[src/rtl/cmd_seq_pkg.sv]
// Shared constants for the command sequencer: command/response bytes,
// frame geometry and FSM state encodings.
package cmd_seq_pkg;

  localparam logic [7:0] READ_CMD  = 8'h72;
  localparam logic [7:0] WRITE_CMD = 8'h77;
  localparam logic [7:0] ACK       = 8'h06;
  localparam logic [7:0] NAK       = 8'h15;

  localparam int FRAME_VALUE_BYTES = 4;

  localparam logic [2:0] IDLE    = 3'd0;
  localparam logic [2:0] ADDR    = 3'd1;
  localparam logic [2:0] VAL     = 3'd2;
  localparam logic [2:0] CHECK   = 3'd3;
  localparam logic [2:0] RD_WAIT = 3'd4;
  localparam logic [2:0] RESP    = 3'd5;

endpackage

[src/rtl/cmd_sequencer_if.sv]
// Register-bank host port plus TX FIFO write port driven by cmd_sequencer.
// The master side is the sequencer; the slave side is the bank and FIFO.
interface cmd_sequencer_if #(
  parameter int WIDTH      = 8,
  parameter int REG_WIDTH  = 32,
  parameter int ADDR_WIDTH = 4
);

  logic                  reg_we;
  logic                  reg_re;
  logic [ADDR_WIDTH-1:0] reg_addr;
  logic [REG_WIDTH-1:0]  reg_wdata;
  logic [REG_WIDTH-1:0]  reg_rdata;
  logic                  tx_w_en;
  logic [WIDTH-1:0]      tx_w_data;
  logic                  tx_full;

  modport master (
    output reg_we, reg_re, reg_addr, reg_wdata,
    input  reg_rdata,
    output tx_w_en, tx_w_data,
    input  tx_full
  );

  modport slave (
    input  reg_we, reg_re, reg_addr, reg_wdata,
    output reg_rdata,
    input  tx_w_en, tx_w_data,
    output tx_full
  );

endinterface

[src/rtl/cmd_resp_serializer.sv]
// Response serializer: loads one or four bytes (left-aligned, MSB first)
// and drains them into the TX FIFO whenever it is not full. o_done pulses
// on the cycle the final byte is written.
module cmd_resp_serializer #(
  parameter int WIDTH     = 8,
  parameter int REG_WIDTH = 32
) (
  input  logic                 clk,
  input  logic                 i_reset,
  input  logic                 i_load,
  input  logic [2:0]           i_count,
  input  logic [REG_WIDTH-1:0] i_data,
  input  logic                 i_tx_full,
  output logic                 o_tx_w_en,
  output logic [WIDTH-1:0]     o_tx_w_data,
  output logic                 o_done
);

  logic [REG_WIDTH-1:0] shift_q, shift_d;
  logic [2:0]           count_q, count_d;

  assign o_tx_w_en   = (count_q != 3'd0) && !i_tx_full;
  assign o_tx_w_data = shift_q[REG_WIDTH-1 -: WIDTH];
  assign o_done      = o_tx_w_en && (count_q == 3'd1);

  // Load a new response or shift out the head byte once the FIFO takes it.
  always_comb begin
    shift_d = shift_q;
    count_d = count_q;
    if (i_load) begin
      shift_d = i_data;
      count_d = i_count;
    end else if (o_tx_w_en) begin
      shift_d = shift_q << WIDTH;
      count_d = count_q - 3'd1;
    end
  end

  // Queue storage; reset discards any partly sent response.
  always_ff @(posedge clk) begin
    if (i_reset) begin
      shift_q <= '0;
      count_q <= '0;
    end else begin
      shift_q <= shift_d;
      count_q <= count_d;
    end
  end

endmodule

[src/rtl/cmd_sequencer.sv]
// UART command sequencer: decodes 6-byte frames (cmd, addr, 4 value bytes
// big-endian), drives the register-bank host port and queues responses.
// Optional macro CMD_SEQ_WRITE_READBACK_EN: a write is followed by a
// read of the same register and the 4 read-back bytes replace the ACK.
module cmd_sequencer
  import cmd_seq_pkg::*;
#(
  parameter int                 WIDTH          = 8,
  parameter int                 REG_WIDTH      = 32,
  parameter int                 ADDR_WIDTH     = 4,
  parameter int                 TIMEOUT_CYCLES = 500000,
  parameter logic [WIDTH-1:0]   READ_CMD       = cmd_seq_pkg::READ_CMD,
  parameter logic [WIDTH-1:0]   WRITE_CMD      = cmd_seq_pkg::WRITE_CMD
) (
  input  logic                clk,
  input  logic                i_reset,
  input  logic [WIDTH-1:0]    i_rx_data,
  input  logic                i_rx_dv,
  cmd_sequencer_if.master     bus,
  output logic                o_busy,
  output logic                o_err
);

  localparam int TW         = (TIMEOUT_CYCLES > 2) ? $clog2(TIMEOUT_CYCLES) : 1;
  localparam logic [TW-1:0] TMO_LAST  = TW'(TIMEOUT_CYCLES - 1);
  localparam logic [1:0]    LAST_BYTE = 2'(FRAME_VALUE_BYTES - 1);
  localparam int            ADDR_LIMIT = 2 ** ADDR_WIDTH;

  logic [2:0]           state_q, state_d;
  logic                 is_write_q, is_write_d;
  logic [WIDTH-1:0]     addr_q, addr_d;
  logic [REG_WIDTH-1:0] value_q, value_d;
  logic [1:0]           byte_cnt_q, byte_cnt_d;
  logic [TW-1:0]        tmo_q, tmo_d;
  logic                 err_q, err_d;
  logic                 rb_q, rb_d;

  logic                 reg_we, reg_re;
  logic                 load;
  logic [2:0]           load_count;
  logic [REG_WIDTH-1:0] load_data;
  logic                 ser_done;

  assign bus.reg_we    = reg_we;
  assign bus.reg_re    = reg_re;
  assign bus.reg_addr  = addr_q[ADDR_WIDTH-1:0];
  assign bus.reg_wdata = value_q;
  assign o_busy        = (state_q != IDLE);
  assign o_err         = err_q;

  cmd_resp_serializer #(
    .WIDTH     (WIDTH),
    .REG_WIDTH (REG_WIDTH)
  ) u_serializer (
    .clk         (clk),
    .i_reset     (i_reset),
    .i_load      (load),
    .i_count     (load_count),
    .i_data      (load_data),
    .i_tx_full   (bus.tx_full),
    .o_tx_w_en   (bus.tx_w_en),
    .o_tx_w_data (bus.tx_w_data),
    .o_done      (ser_done)
  );

  // Frame decode FSM: collects bytes, issues bank accesses, queues replies.
  always_comb begin
    state_d    = state_q;
    is_write_d = is_write_q;
    addr_d     = addr_q;
    value_d    = value_q;
    byte_cnt_d = byte_cnt_q;
    tmo_d      = tmo_q;
    rb_d       = rb_q;
    err_d      = 1'b0;
    reg_we     = 1'b0;
    reg_re     = 1'b0;
    load       = 1'b0;
    load_count = 3'd1;
    load_data  = {NAK, {(REG_WIDTH-WIDTH){1'b0}}};

    case (state_q)
      IDLE: begin
        if (i_rx_dv) begin
          if (i_rx_data == READ_CMD || i_rx_data == WRITE_CMD) begin
            is_write_d = (i_rx_data == WRITE_CMD);
            tmo_d      = '0;
            state_d    = ADDR;
          end else begin
            err_d   = 1'b1;
            load    = 1'b1;
            state_d = RESP;
          end
        end
      end
      ADDR: begin
        if (i_rx_dv) begin
          addr_d     = i_rx_data;
          byte_cnt_d = '0;
          tmo_d      = '0;
          state_d    = VAL;
        end else if (tmo_q == TMO_LAST) begin
          err_d   = 1'b1;
          state_d = IDLE;
        end else begin
          tmo_d = tmo_q + 1'b1;
        end
      end
      VAL: begin
        if (i_rx_dv) begin
          value_d = {value_q[REG_WIDTH-WIDTH-1:0], i_rx_data};
          tmo_d   = '0;
          if (byte_cnt_q == LAST_BYTE) begin
            state_d = CHECK;
          end else begin
            byte_cnt_d = byte_cnt_q + 2'd1;
          end
        end else if (tmo_q == TMO_LAST) begin
          err_d   = 1'b1;
          state_d = IDLE;
        end else begin
          tmo_d = tmo_q + 1'b1;
        end
      end
      CHECK: begin
        err_d = i_rx_dv;
        if (int'(addr_q) >= ADDR_LIMIT) begin
          err_d   = 1'b1;
          load    = 1'b1;
          state_d = RESP;
        end else if (is_write_q) begin
          reg_we = 1'b1;
`ifdef CMD_SEQ_WRITE_READBACK_EN
          rb_d    = 1'b1;
          state_d = RD_WAIT;
`else
          load      = 1'b1;
          load_data = {ACK, {(REG_WIDTH-WIDTH){1'b0}}};
          state_d   = RESP;
`endif
        end else begin
          reg_re  = 1'b1;
          state_d = RD_WAIT;
        end
      end
      RD_WAIT: begin
        err_d = i_rx_dv;
        if (rb_q) begin
          reg_re = 1'b1;
          rb_d   = 1'b0;
        end else begin
          load       = 1'b1;
          load_count = 3'd4;
          load_data  = bus.reg_rdata;
          state_d    = RESP;
        end
      end
      RESP: begin
        err_d = i_rx_dv;
        if (ser_done) begin
          state_d = IDLE;
        end
      end
      default: begin
        state_d = IDLE;
      end
    endcase
  end

  // FSM and frame registers; reset abandons any frame in progress.
  always_ff @(posedge clk) begin
    if (i_reset) begin
      state_q    <= IDLE;
      is_write_q <= 1'b0;
      addr_q     <= '0;
      value_q    <= '0;
      byte_cnt_q <= '0;
      tmo_q      <= '0;
      err_q      <= 1'b0;
      rb_q       <= 1'b0;
    end else begin
      state_q    <= state_d;
      is_write_q <= is_write_d;
      addr_q     <= addr_d;
      value_q    <= value_d;
      byte_cnt_q <= byte_cnt_d;
      tmo_q      <= tmo_d;
      err_q      <= err_d;
      rb_q       <= rb_d;
    end
  end

endmodule

[src/flat_wrapper.sv]
// flat-port wrapper written by rule: the top's interface ports become plain ports
module cmd_sequencer_flat import cmd_seq_pkg::*;
#(
  parameter int                 WIDTH          = 8,
  parameter int                 REG_WIDTH      = 32,
  parameter int                 ADDR_WIDTH     = 4,
  parameter int                 TIMEOUT_CYCLES = 500000,
  parameter logic [WIDTH-1:0]   READ_CMD       = cmd_seq_pkg::READ_CMD,
  parameter logic [WIDTH-1:0]   WRITE_CMD      = cmd_seq_pkg::WRITE_CMD
)
  (clk, i_reset, i_rx_data, i_rx_dv, o_busy, o_err, bus_reg_we, bus_reg_re, bus_reg_addr, bus_reg_wdata, bus_reg_rdata, bus_tx_w_en, bus_tx_w_data, bus_tx_full);
  cmd_sequencer_if #(.WIDTH(WIDTH), .REG_WIDTH(REG_WIDTH), .ADDR_WIDTH(ADDR_WIDTH)) bus_i ();
  input  logic clk;
  input  logic i_reset;
  input  logic [WIDTH-1:0] i_rx_data;
  input  logic i_rx_dv;
  output logic o_busy;
  output logic o_err;
  output wire logic [$bits(bus_i.reg_we)-1:0] bus_reg_we;
  output wire logic [$bits(bus_i.reg_re)-1:0] bus_reg_re;
  output wire logic [$bits(bus_i.reg_addr)-1:0] bus_reg_addr;
  output wire logic [$bits(bus_i.reg_wdata)-1:0] bus_reg_wdata;
  input wire logic [$bits(bus_i.reg_rdata)-1:0] bus_reg_rdata;
  output wire logic [$bits(bus_i.tx_w_en)-1:0] bus_tx_w_en;
  output wire logic [$bits(bus_i.tx_w_data)-1:0] bus_tx_w_data;
  input wire logic [$bits(bus_i.tx_full)-1:0] bus_tx_full;
  assign bus_reg_we = bus_i.reg_we;
  assign bus_reg_re = bus_i.reg_re;
  assign bus_reg_addr = bus_i.reg_addr;
  assign bus_reg_wdata = bus_i.reg_wdata;
  assign bus_i.reg_rdata = bus_reg_rdata;
  assign bus_tx_w_en = bus_i.tx_w_en;
  assign bus_tx_w_data = bus_i.tx_w_data;
  assign bus_i.tx_full = bus_tx_full;
  cmd_sequencer #(.WIDTH(WIDTH), .REG_WIDTH(REG_WIDTH), .ADDR_WIDTH(ADDR_WIDTH), .TIMEOUT_CYCLES(TIMEOUT_CYCLES), .READ_CMD(READ_CMD), .WRITE_CMD(WRITE_CMD)) u_core (.clk(clk), .i_reset(i_reset), .i_rx_data(i_rx_data), .i_rx_dv(i_rx_dv), .bus(bus_i), .o_busy(o_busy), .o_err(o_err));
endmodule
[config.mk]
export PLATFORM = asap7
export DESIGN_NAME = cmd_sequencer_flat
export DESIGN_NICKNAME = d
export VERILOG_FILES = /design/src/rtl/cmd_seq_pkg.sv /design/src/rtl/cmd_sequencer_if.sv /design/src/rtl/cmd_resp_serializer.sv /design/src/rtl/cmd_sequencer.sv /design/src/flat_wrapper.sv
export SDC_FILE = /design/constraint.sdc
export NUM_CORES = 1
export LEC_CHECK = 0
export ABC_CLOCK_PERIOD_IN_PS = 990
export BUFFER_PORTS_ARGS = -buffer_cell BUFx2_ASAP7_75t_R
export CORE_MARGIN = 0.5
export CORE_UTILIZATION = 39
export CORNER = TC
export DETAILED_ROUTE_END_ITERATION = 10
export GPL_ROUTABILITY_DRIVEN = 0
export GPL_TIMING_DRIVEN = 0
export PLACE_DENSITY = 0.63
export SYNTH_ARGS = -nofsm -noshare
export SYNTH_HDL_FRONTEND = slang
export SYNTH_SLANG_ARGS = --single-unit
[constraint.sdc]
# times in ps, capacitances in fF
create_clock -name clk -period 990 [get_ports clk]
set_clock_uncertainty 15 [all_clocks]
set_input_delay 148.5 -clock clk [delete_from_list [all_inputs] [get_ports clk]]
set_output_delay 148.5 -clock clk [all_outputs]
set_load 0.5 [all_outputs]
==> qor.csv, run 1 <==
metric,value,unit
status,"finished, final reports clean",
ant_nets,0,
finalNonFillerCells,763,
die_w,14.36,um
syn_inst,558,
crit_buf_inv,4,
final-setup-viol-count,0,
avgRoutedWirePerCell,1.900,um
layout_common_cells,"BUFx2, DFFHQNx1, INVx1",
crit_top_cell,BUFx2,
dp_cells,747,
cts_tree,built,
grt_pass1_vias,5079,
crit_arrival,327,ps
tns,0,ps
end_kind,output port,
clock_power_share,0.180,
cp_cell_sequence,BUFx2 -> AO21x1 -> INVx1 -> BUFx2 -> BUFx2,
coreArea,175.7,um^2
htreeDepth,3,
leakagePower,75.41,nW
cpMaxStageDelayCell,BUFx2,
finalCriticalPeriod,490.6,ps
whs,40.54,ps
crit_start,bus_tx_full,
clockBufferDepth,2,
switchingPower,0.1680,mW
drive_gt1_frac,0.4090,
synthesis.nets,602,
power_density,5794,mW/mm^2
rsz0062_at_grt,false,
critical_path.max_stage_delay,54,ps
cts_root_buf,BUFx4,
place_hpwl,1077,um
clk_pin_slew,31,ps
slew_headroom,0.7439,
clk_latency,69,ps
synth_seq_cells,101,
cts.repair.resized,0,
antennaDiodeCount,0,
finalMaxSlewViolations,0,
reg2reg_from,u_core.tmo_q[2]$_SDFFE_PP0P_,
drc,0,
route.m4.wl,115,um
grt_pass1_wl,2322,um
hold_viol,0,
p_comb_frac,0.432,
hold_buffers,0,
crit_family,buffers and inverters,
power.internal,0.3059,mW
utilization,0.4655,
hold_path_startpoint,u_core.tmo_q[3]$_SDFFE_PP0P_,
area_growth,17.58,%
swShare,0.3545,
synth.cell_area,69.58,um^2
via_per_inst,6.997,
rows,49,
yosysWarningCount,1,
hold_path.class,reg2reg,
clock-sinks,101,
worst-setup-path-type,in2out,
maxCapViolations,0,
io_buffer_count,91,
grt_max_degree,19,
initial_core_util,0.3959,
setup_ws,499.4,ps
drtPass1Iterations,4,
preCtsSetupSlack,501.7,ps
wl,1450,um
ys_types,26,
cts_made_buffers,9,
num_vias,5339,
worstMarginPinSlew,81.96,ps
cp-start-kind,input pin,
overflow,0,
final_common_cell,BUFx2,
dr_wl_m3,726,um
fp.dieH,14.36,um
p_seq_frac,0.387,
cp.required,827,ps
fillers,939,
drtIter0Drc,176,
track_usage,0.08657,
ir_worst_vdd,1.914,mV
crit_path_max_fanout,10,
wl_m2,564,um
final_net_count,704,
avgSynthCellArea,0.1247,um^2
die_area,206.1,um^2
ys_seq_area_frac,0.4233,
finalCritPeriodShare,0.4955,
max_clock_freq,2.038,GHz
ios,93,
post-cts-setup-buffers,0,
cell type report:
cell class | instances | area, um^2 | share of cell area
Tap cell | 98 | 2.858 | 0.03493
Clock inverter | 5 | 0.9477 | 0.01158
Buffer | 50 | 3.645 | 0.04456
Clock buffer | 11 | 1.793 | 0.02192
Multi-Input combinational cell | 312 | 32.32 | 0.3951
Inverter | 95 | 4.155 | 0.05079
Timing Repair Buffer | 91 | 6.634 | 0.08109
Sequential cell | 101 | 29.45 | 0.3600
final timing paths:
path                                                 endpoint  slack, ps  cells past startpoint
worst min-delay path             u_core.tmo_q[3]$_SDFFE_PP0P_         41                      1
worst min register to register   u_core.tmo_q[3]$_SDFFE_PP0P_         41                      1
worst max register to register  u_core.tmo_q[16]$_SDFFE_PP0P_        625                      6
worst max-delay path                              bus_tx_w_en        499                      5
power groups by stage:
stage / Sequential, mW / Combinational [mW] / Clock [mW]
finish: 0.184 / 0.205 / 0.0854
global route: 0.185 / 0.216 / 0.0901
CTS: 0.184 / 0.205 / 0.0865
detailed placement: 0.190 / 0.204 / 0
global placement: 0.189 / 0.203 / 0
floorplan: 0.188 / 0.168 / 0
routing by layer:
| metal | part of all wire | GRT usage | vias to the layer above |
|---|---|---|---|
| M1 | - | - | 2101 |
| M2 | 0.39 | 0.1936 | 2877 |
| M3 | 0.50 | 0.1786 | 287 |
| M4 | 0.079 | 0.02307 | 74 |
| M5 | 0.030 | 0.02419 | 0 |
| M6 | 0 | 0 | 0 |
| M7 | 0 | 0 | - |
flip-flops by register name, indices dropped and copies added (netlist names):
register and cells:
u_core.bus.reg_wdata 32, u_core.byte_cnt_q 2, u_core.state_q 3, u_core.tmo_q 19
u_core.u_serializer.shift_q 32, u_core.u_serializer.count_q 3, u_core.is_write_q 1, u_core.addr_q 8
u_core.o_err 1
kinds of logic (layout without fill, tap and decap cells):
logic type,Yosys count,after routing,share of synthesized area
AOI/OAI and AO/OA,160,160,0.2626
and+or+nand+nor,149,149,0.1951
buffers and inverters,145,252,0.1121
DFF,101,101,0.4233
xor gates and xnor gates,3,3,0.006915
worst reg2reg max path, stage by stage, from the launching register on:
cell      delay [ps]
DFFHQNx1          69
OR5x1             68
OR4x2             62
OR3x1             44
OR4x1             53
OA21x2            30
OA21x2            23
through the flow:
| step | total power, mW | area (um^2) |
|---|---|---|
| global route | 0.4908 | 81.81 |
| detailed placement | 0.3937 | 79.07 |
| global placement | 0.3921 | 79.07 |
| floorplan | 0.3558 | 69.58 |
| finish | 0.4740 | 81.81 |
| CTS | 0.4751 | 81.81 |
Yosys cell counts:
cell type	n	area share
AO221x1	2	0.0042
OAI21x1	17	0.028
OA31x2	1	0.0031
AND2x2	20	0.025
OR4x2	1	0.0017
OR4x1	10	0.015
BUFx2	50	0.052
AND4x1	2	0.0029
NOR3x1	3	0.0069
OA211x2	70	0.12
OR5x1	3	0.0050
AOI211x1	2	0.0050
OR2x2	12	0.015
AND3x1	17	0.021
OR3x1	12	0.015
AOI21x1	12	0.020
NOR2x1	5	0.0063
AO21x1	19	0.024
INVx1	95	0.060
NAND2x1	63	0.079
OA21x2	8	0.012
AO32x1	29	0.049
DFFHQNx1	101	0.42
XOR2x2	1	0.0023
XNOR2x2	2	0.0046
AND5x1	1	0.0017
No activity file was read; power rests on OpenSTA's default activity.
==> run 2, diff against run 1 <==
--- a/config.mk
+++ b/config.mk
@@ -5,7 +5,7 @@
 export SDC_FILE = /design/constraint.sdc
 export NUM_CORES = 1
 export LEC_CHECK = 0
-export ABC_CLOCK_PERIOD_IN_PS = 990
+export ABC_CLOCK_PERIOD_IN_PS = 410
 export BUFFER_PORTS_ARGS = -buffer_cell BUFx2_ASAP7_75t_R
 export CORE_MARGIN = 0.5
 export CORE_UTILIZATION = 39
@@ -13,7 +13,7 @@
 export DETAILED_ROUTE_END_ITERATION = 10
 export GPL_ROUTABILITY_DRIVEN = 0
 export GPL_TIMING_DRIVEN = 0
-export PLACE_DENSITY = 0.63
+export PLACE_DENSITY = 0.66
 export SYNTH_ARGS = -nofsm -noshare
 export SYNTH_HDL_FRONTEND = slang
 export SYNTH_SLANG_ARGS = --single-unit
==> constraint.sdc (replaced) <==
# times in ps, capacitances in fF
create_clock -name clk -period 410 [get_ports clk]
set_clock_uncertainty 15 [all_clocks]
set_input_delay 61.5 -clock clk [delete_from_list [all_inputs] [get_ports clk]]
set_output_delay 61.5 -clock clk [all_outputs]
set_load 0.5 [all_outputs]
==> qor.csv, run 2 (synthesized netlist as in run 1, its figures left out) <==
metric,value,unit
cp-start-kind,register,
final-setup-viol-count,0,
power_density,13870,mW/mm^2
cts_made_buffers,9,
rows,49,
fillers,918,
final_area,81.15,um^2
rsz0062_at_grt,false,
clk_latency,68,ps
crit_top_cell,BUFx2,
post-cts-setup-buffers,0,
clockBufferDepth,2,
leakagePower,75.01,nW
layout_common_cells,"BUFx2, DFFHQNx1, INVx1",
io_buffer_count,91,
ant_nets,0,
fp.dieH,14.36,um
cpMaxStageDelayCell,DFFHQNx1,
final_net_count,704,
end_kind,output port,
crit_path_max_fanout,10,
finalCriticalPeriod,387.3,ps
cp_cell_sequence,AND2x2 -> AO21x1 -> INVx1 -> BUFx2 -> BUFx2,
maxCapViolations,0,
cts.repair.resized,0,
drc,0,
antennaDiodeCount,0,
coreArea,175.7,um^2
die_area,206.1,um^2
tns,0,ps
num_vias,5209,
drtIter0Drc,137,
worstMarginPinSlew,73.97,ps
die_w,14.36,um
critical_path.max_stage_delay,65,ps
ios,93,
drtPass1Iterations,3,
overflow,0,
slew_headroom,0.7688,
track_usage,0.08529,
finalCritPeriodShare,0.9445,
avgRoutedWirePerCell,1.861,um
grt_max_degree,20,
status,"finished, final reports clean",
place_hpwl,1079,um
wl,1420,um
via_per_inst,6.827,
hold_buffers,0,
ir_worst_vdd,3.930,mV
final_common_cell,BUFx2,
max_clock_freq,2.582,GHz
placed_area,79.07,um^2
hold_path.class,in2reg,
drive_gt1_frac,0.4090,
multiInputGateArea,32.32,um^2
htreeDepth,3,
worst-setup-path-type,reg2out,
cts_tree,built,
grt_pass1_wl,2323,um
area_growth,16.64,%
utilization,0.4618,
initial_core_util,0.3959,
cts_root_buf,BUFx4,
clock-sinks,101,
finalMaxSlewViolations,0,
clk_pin_slew,33,ps
seqCellArea,29.45,um^2
cp.required,334,ps
hold_viol,0,
crit_arrival,311,ps
grt_pass1_vias,4990,
==> run 2: cell count changes in the layout (fill, tap and decap cells not counted) <==
cell,delta
BUFx24,-1
CKINVDCx6p67,-1
CKINVDCx5p33,-1
INVx3,-1
INVx8,+2
INVx6,+2
==> run 2: per-stage QoR <==
step | hold slack [ps] | setup WS (ps) | cells | total power [mW]
floorplan | 38.34 | 64.83 | 558 | 0.8590
CTS | 3.030 | 18.14 | 763 | 1.130
global placement | 40.48 | 51.79 | 747 | 0.9448
global route | 1.530 | 6.543 | 763 | 1.169
detailed placement | 41.72 | 48.28 | 747 | 0.9492
finish | 4.549 | 22.74 | 763 | 1.126
==> run 2: metal layers <==
layer  wire length [um]  track usage
M2                  577       0.2006
M5                   49      0.02974
M4                  112      0.01773
M3                  681       0.1673
M6                    0            0
M7                    0            0
==> run 2: worst paths after layout <==
kind	from	to	slack, ps	depth (start not counted)
max	u_core.u_serializer.count_q[1]$_SDFFE_PP0P_	bus_tx_w_en	23	5
min	i_reset	u_core.u_serializer.shift_q[24]$_SDFFE_PP0P_	5	2
max reg2reg	u_core.tmo_q[2]$_SDFFE_PP0P_	u_core.tmo_q[16]$_SDFFE_PP0P_	39	6
min reg2reg	u_core.tmo_q[3]$_SDFFE_PP0P_	u_core.tmo_q[3]$_SDFFE_PP0P_	40	1
==> run 2: layout make-up <==
class                      instances  share of cell area
multi-input combinational        312              0.3983
inverter                          95             0.05120
buffer                            50             0.04492
timing repair buffer              91             0.08175
clock inverter                     6            0.008983
sequential                       101              0.3629
tap                               98             0.03521
clock buffer                      10             0.01671
==> run 2: worst max-delay path: cells and delay by family (launching register included) <==
family          cells  cell delay (ps)
buf+inv             3              121
flops               1               65
compound gates      1               27
simple gates        1               29
==> run 2: power breakdown <==
group	internal (mW)	total [mW]	switching, mW
clock network	0.0754	0.189	0.114
registers	0.406	0.443	0.0368
logic	0.236	0.493	0.257
==> run 3, diff against run 2 <==
--- a/config.mk
+++ b/config.mk
@@ -8,12 +8,12 @@
 export ABC_CLOCK_PERIOD_IN_PS = 410
 export BUFFER_PORTS_ARGS = -buffer_cell BUFx2_ASAP7_75t_R
 export CORE_MARGIN = 0.5
-export CORE_UTILIZATION = 39
+export CORE_UTILIZATION = 41
 export CORNER = TC
 export DETAILED_ROUTE_END_ITERATION = 10
 export GPL_ROUTABILITY_DRIVEN = 0
 export GPL_TIMING_DRIVEN = 0
-export PLACE_DENSITY = 0.66
+export PLACE_DENSITY = 0.68
 export SYNTH_ARGS = -nofsm -noshare
 export SYNTH_HDL_FRONTEND = slang
 export SYNTH_SLANG_ARGS = --single-unit
==> qor.csv, run 3 (synthesized netlist as in run 1, its figures left out) <==
metric,value,unit
status,"finished, final reports clean",
utilization,0.4844,
top_layer,M5,
setup_ws,19.27,ps
rows,48,
clockBufferDepth,2,
finalCritPeriodShare,0.9530,
coreArea,168.0,um^2
cp.required,334,ps
cts_root_buf,BUFx4,
tns,0,ps
final_common_cell,BUFx2,
via_per_inst,6.886,
area_growth,16.93,%
reg2reg_depth,6,
grt_max_degree,19,
crit_arrival,314,ps
clk_pin_slew,32,ps
grt_pass1_vias,5049,
power,1.117,mW
post-cts-setup-buffers,0,
fillers,883,
die_w,14.03,um
layout_common_cells,"BUFx2, DFFHQNx1, INVx1",
final_net_count,704,
drtPass1Iterations,4,
cts.repair.resized,0,
dr_wl_m3,701,um
worst-setup-path-type,reg2out,
final-setup-viol-count,0,
grt_pass1_wl,2262,um
drive_gt1_frac,0.4090,
overflow,0,
max_clock_freq,2.559,GHz
route.m4.wl,121,um
htreeDepth,3,
initial_core_util,0.4142,
worstMarginPinSlew,79.91,ps
end_kind,output port,
reg2reg_from,u_core.tmo_q[2]$_SDFFE_PP0P_,
preCtsSetupSlack,47.11,ps
wl_m2,527,um
crit_path_max_fanout,10,
io_buffer_count,91,
antennaDiodeCount,0,
cts_made_buffers,9,
ant_nets,0,
r2r_slack,43,ps
hold_path.class,in2reg,
ir_worst_vdd,4.080,mV
die_area,196.7,um^2
cts_tree,built,
clock-sinks,101,
finalCriticalPeriod,390.7,ps
whs,7.722,ps
avgRoutedWirePerCell,1.849,um
power_density,13720,mW/mm^2
hold_viol,0,
track_usage,0.08904,
crit_start,u_core.u_serializer.count_q[0]$_SDFFE_PP0P_,
slew_headroom,0.7503,
rsz0062_at_grt,false,
place_hpwl,1067,um
maxCapViolations,0,
crit_end,bus_tx_w_en,
fp.dieH,14.03,um
hold_buffers,0,
ios,93,
drtIter0Drc,129,
leakagePower,74.70,nW
worstReg2RegEnd,u_core.tmo_q[16]$_SDFFE_PP0P_,
drc,0,
wl,1407,um
finalMaxSlewViolations,0,
num_vias,5240,
clk_latency,68,ps
cp-start-kind,register,
==> run 3: cell types whose count changed in the layout (fill, tap and decap cells not counted), sizes merged <==
cell     before  now
INV         101   98
BUF         151  152
CKINVDC       0    2
==> run 3: metrics by stage <==
stage               cell area (um^2)  std cells
floorplan                      69.58        558
global placement               79.01        745
detailed placement             79.01        745
CTS                            81.36        761
global route                   81.36        761
finish                         81.36        761
==> run 3: routing by layer <==
| metal | vias up | global-route usage |
|---|---|---|
| M7 | - | 0 |
| M6 | 0 | 0 |
| M5 | 0 | 0.03115 |
| M4 | 74 | 0.02016 |
| M3 | 296 | 0.1863 |
| M2 | 2769 | 0.1941 |
| M1 | 2101 | - |
==> run 3: layout make-up <==
class                      instances  area (um^2)  share of cell area
sequential                       101        29.45              0.3620
timing repair buffer              91        6.634             0.08154
clock inverter                     5        1.021             0.01254
multi-input combinational        312        32.32              0.3973
clock buffer                      11        1.327             0.01631
buffer                            50        3.645             0.04480
tap                               96        2.799             0.03441
inverter                          95        4.155             0.05108
==> run 3: how the worst min path moves through the flow <==
stage                             startpoint                                            to  slack [ps]  cells past startpoint
5_1_grt                              i_reset                  u_core.tmo_q[6]$_SDFFE_PP0P_           4                      2
2_1_floorplan  u_core.tmo_q[17]$_SDFFE_PP0P_                 u_core.tmo_q[17]$_SDFFE_PP0P_          38                      1
3_3_place_gp    u_core.tmo_q[3]$_SDFFE_PP0P_                  u_core.tmo_q[3]$_SDFFE_PP0P_          41                      1
6_report                             i_reset  u_core.u_serializer.shift_q[24]$_SDFFE_PP0P_           8                      2
4_1_cts                              i_reset  u_core.u_serializer.shift_q[28]$_SDFFE_PP0P_           6                      2
3_5_place_dp   u_core.tmo_q[17]$_SDFFE_PP0P_                 u_core.tmo_q[17]$_SDFFE_PP0P_          41                      1
==> run 3: report_power, final <==
part           internal [mW]  switching [mW]  leakage [nW]
sequential             0.406          0.0376          22.4
combinational          0.236           0.258          49.9
clock                 0.0698           0.109          2.45
total                  0.712           0.405          74.7
==> run 3: critical path, cell delays in order (launching register included) <==
cell and delay, ps:
DFFHQNx1 64, AND2x2 30, AO21x1 27, INVx1 43, BUFx2 53, BUFx2 28
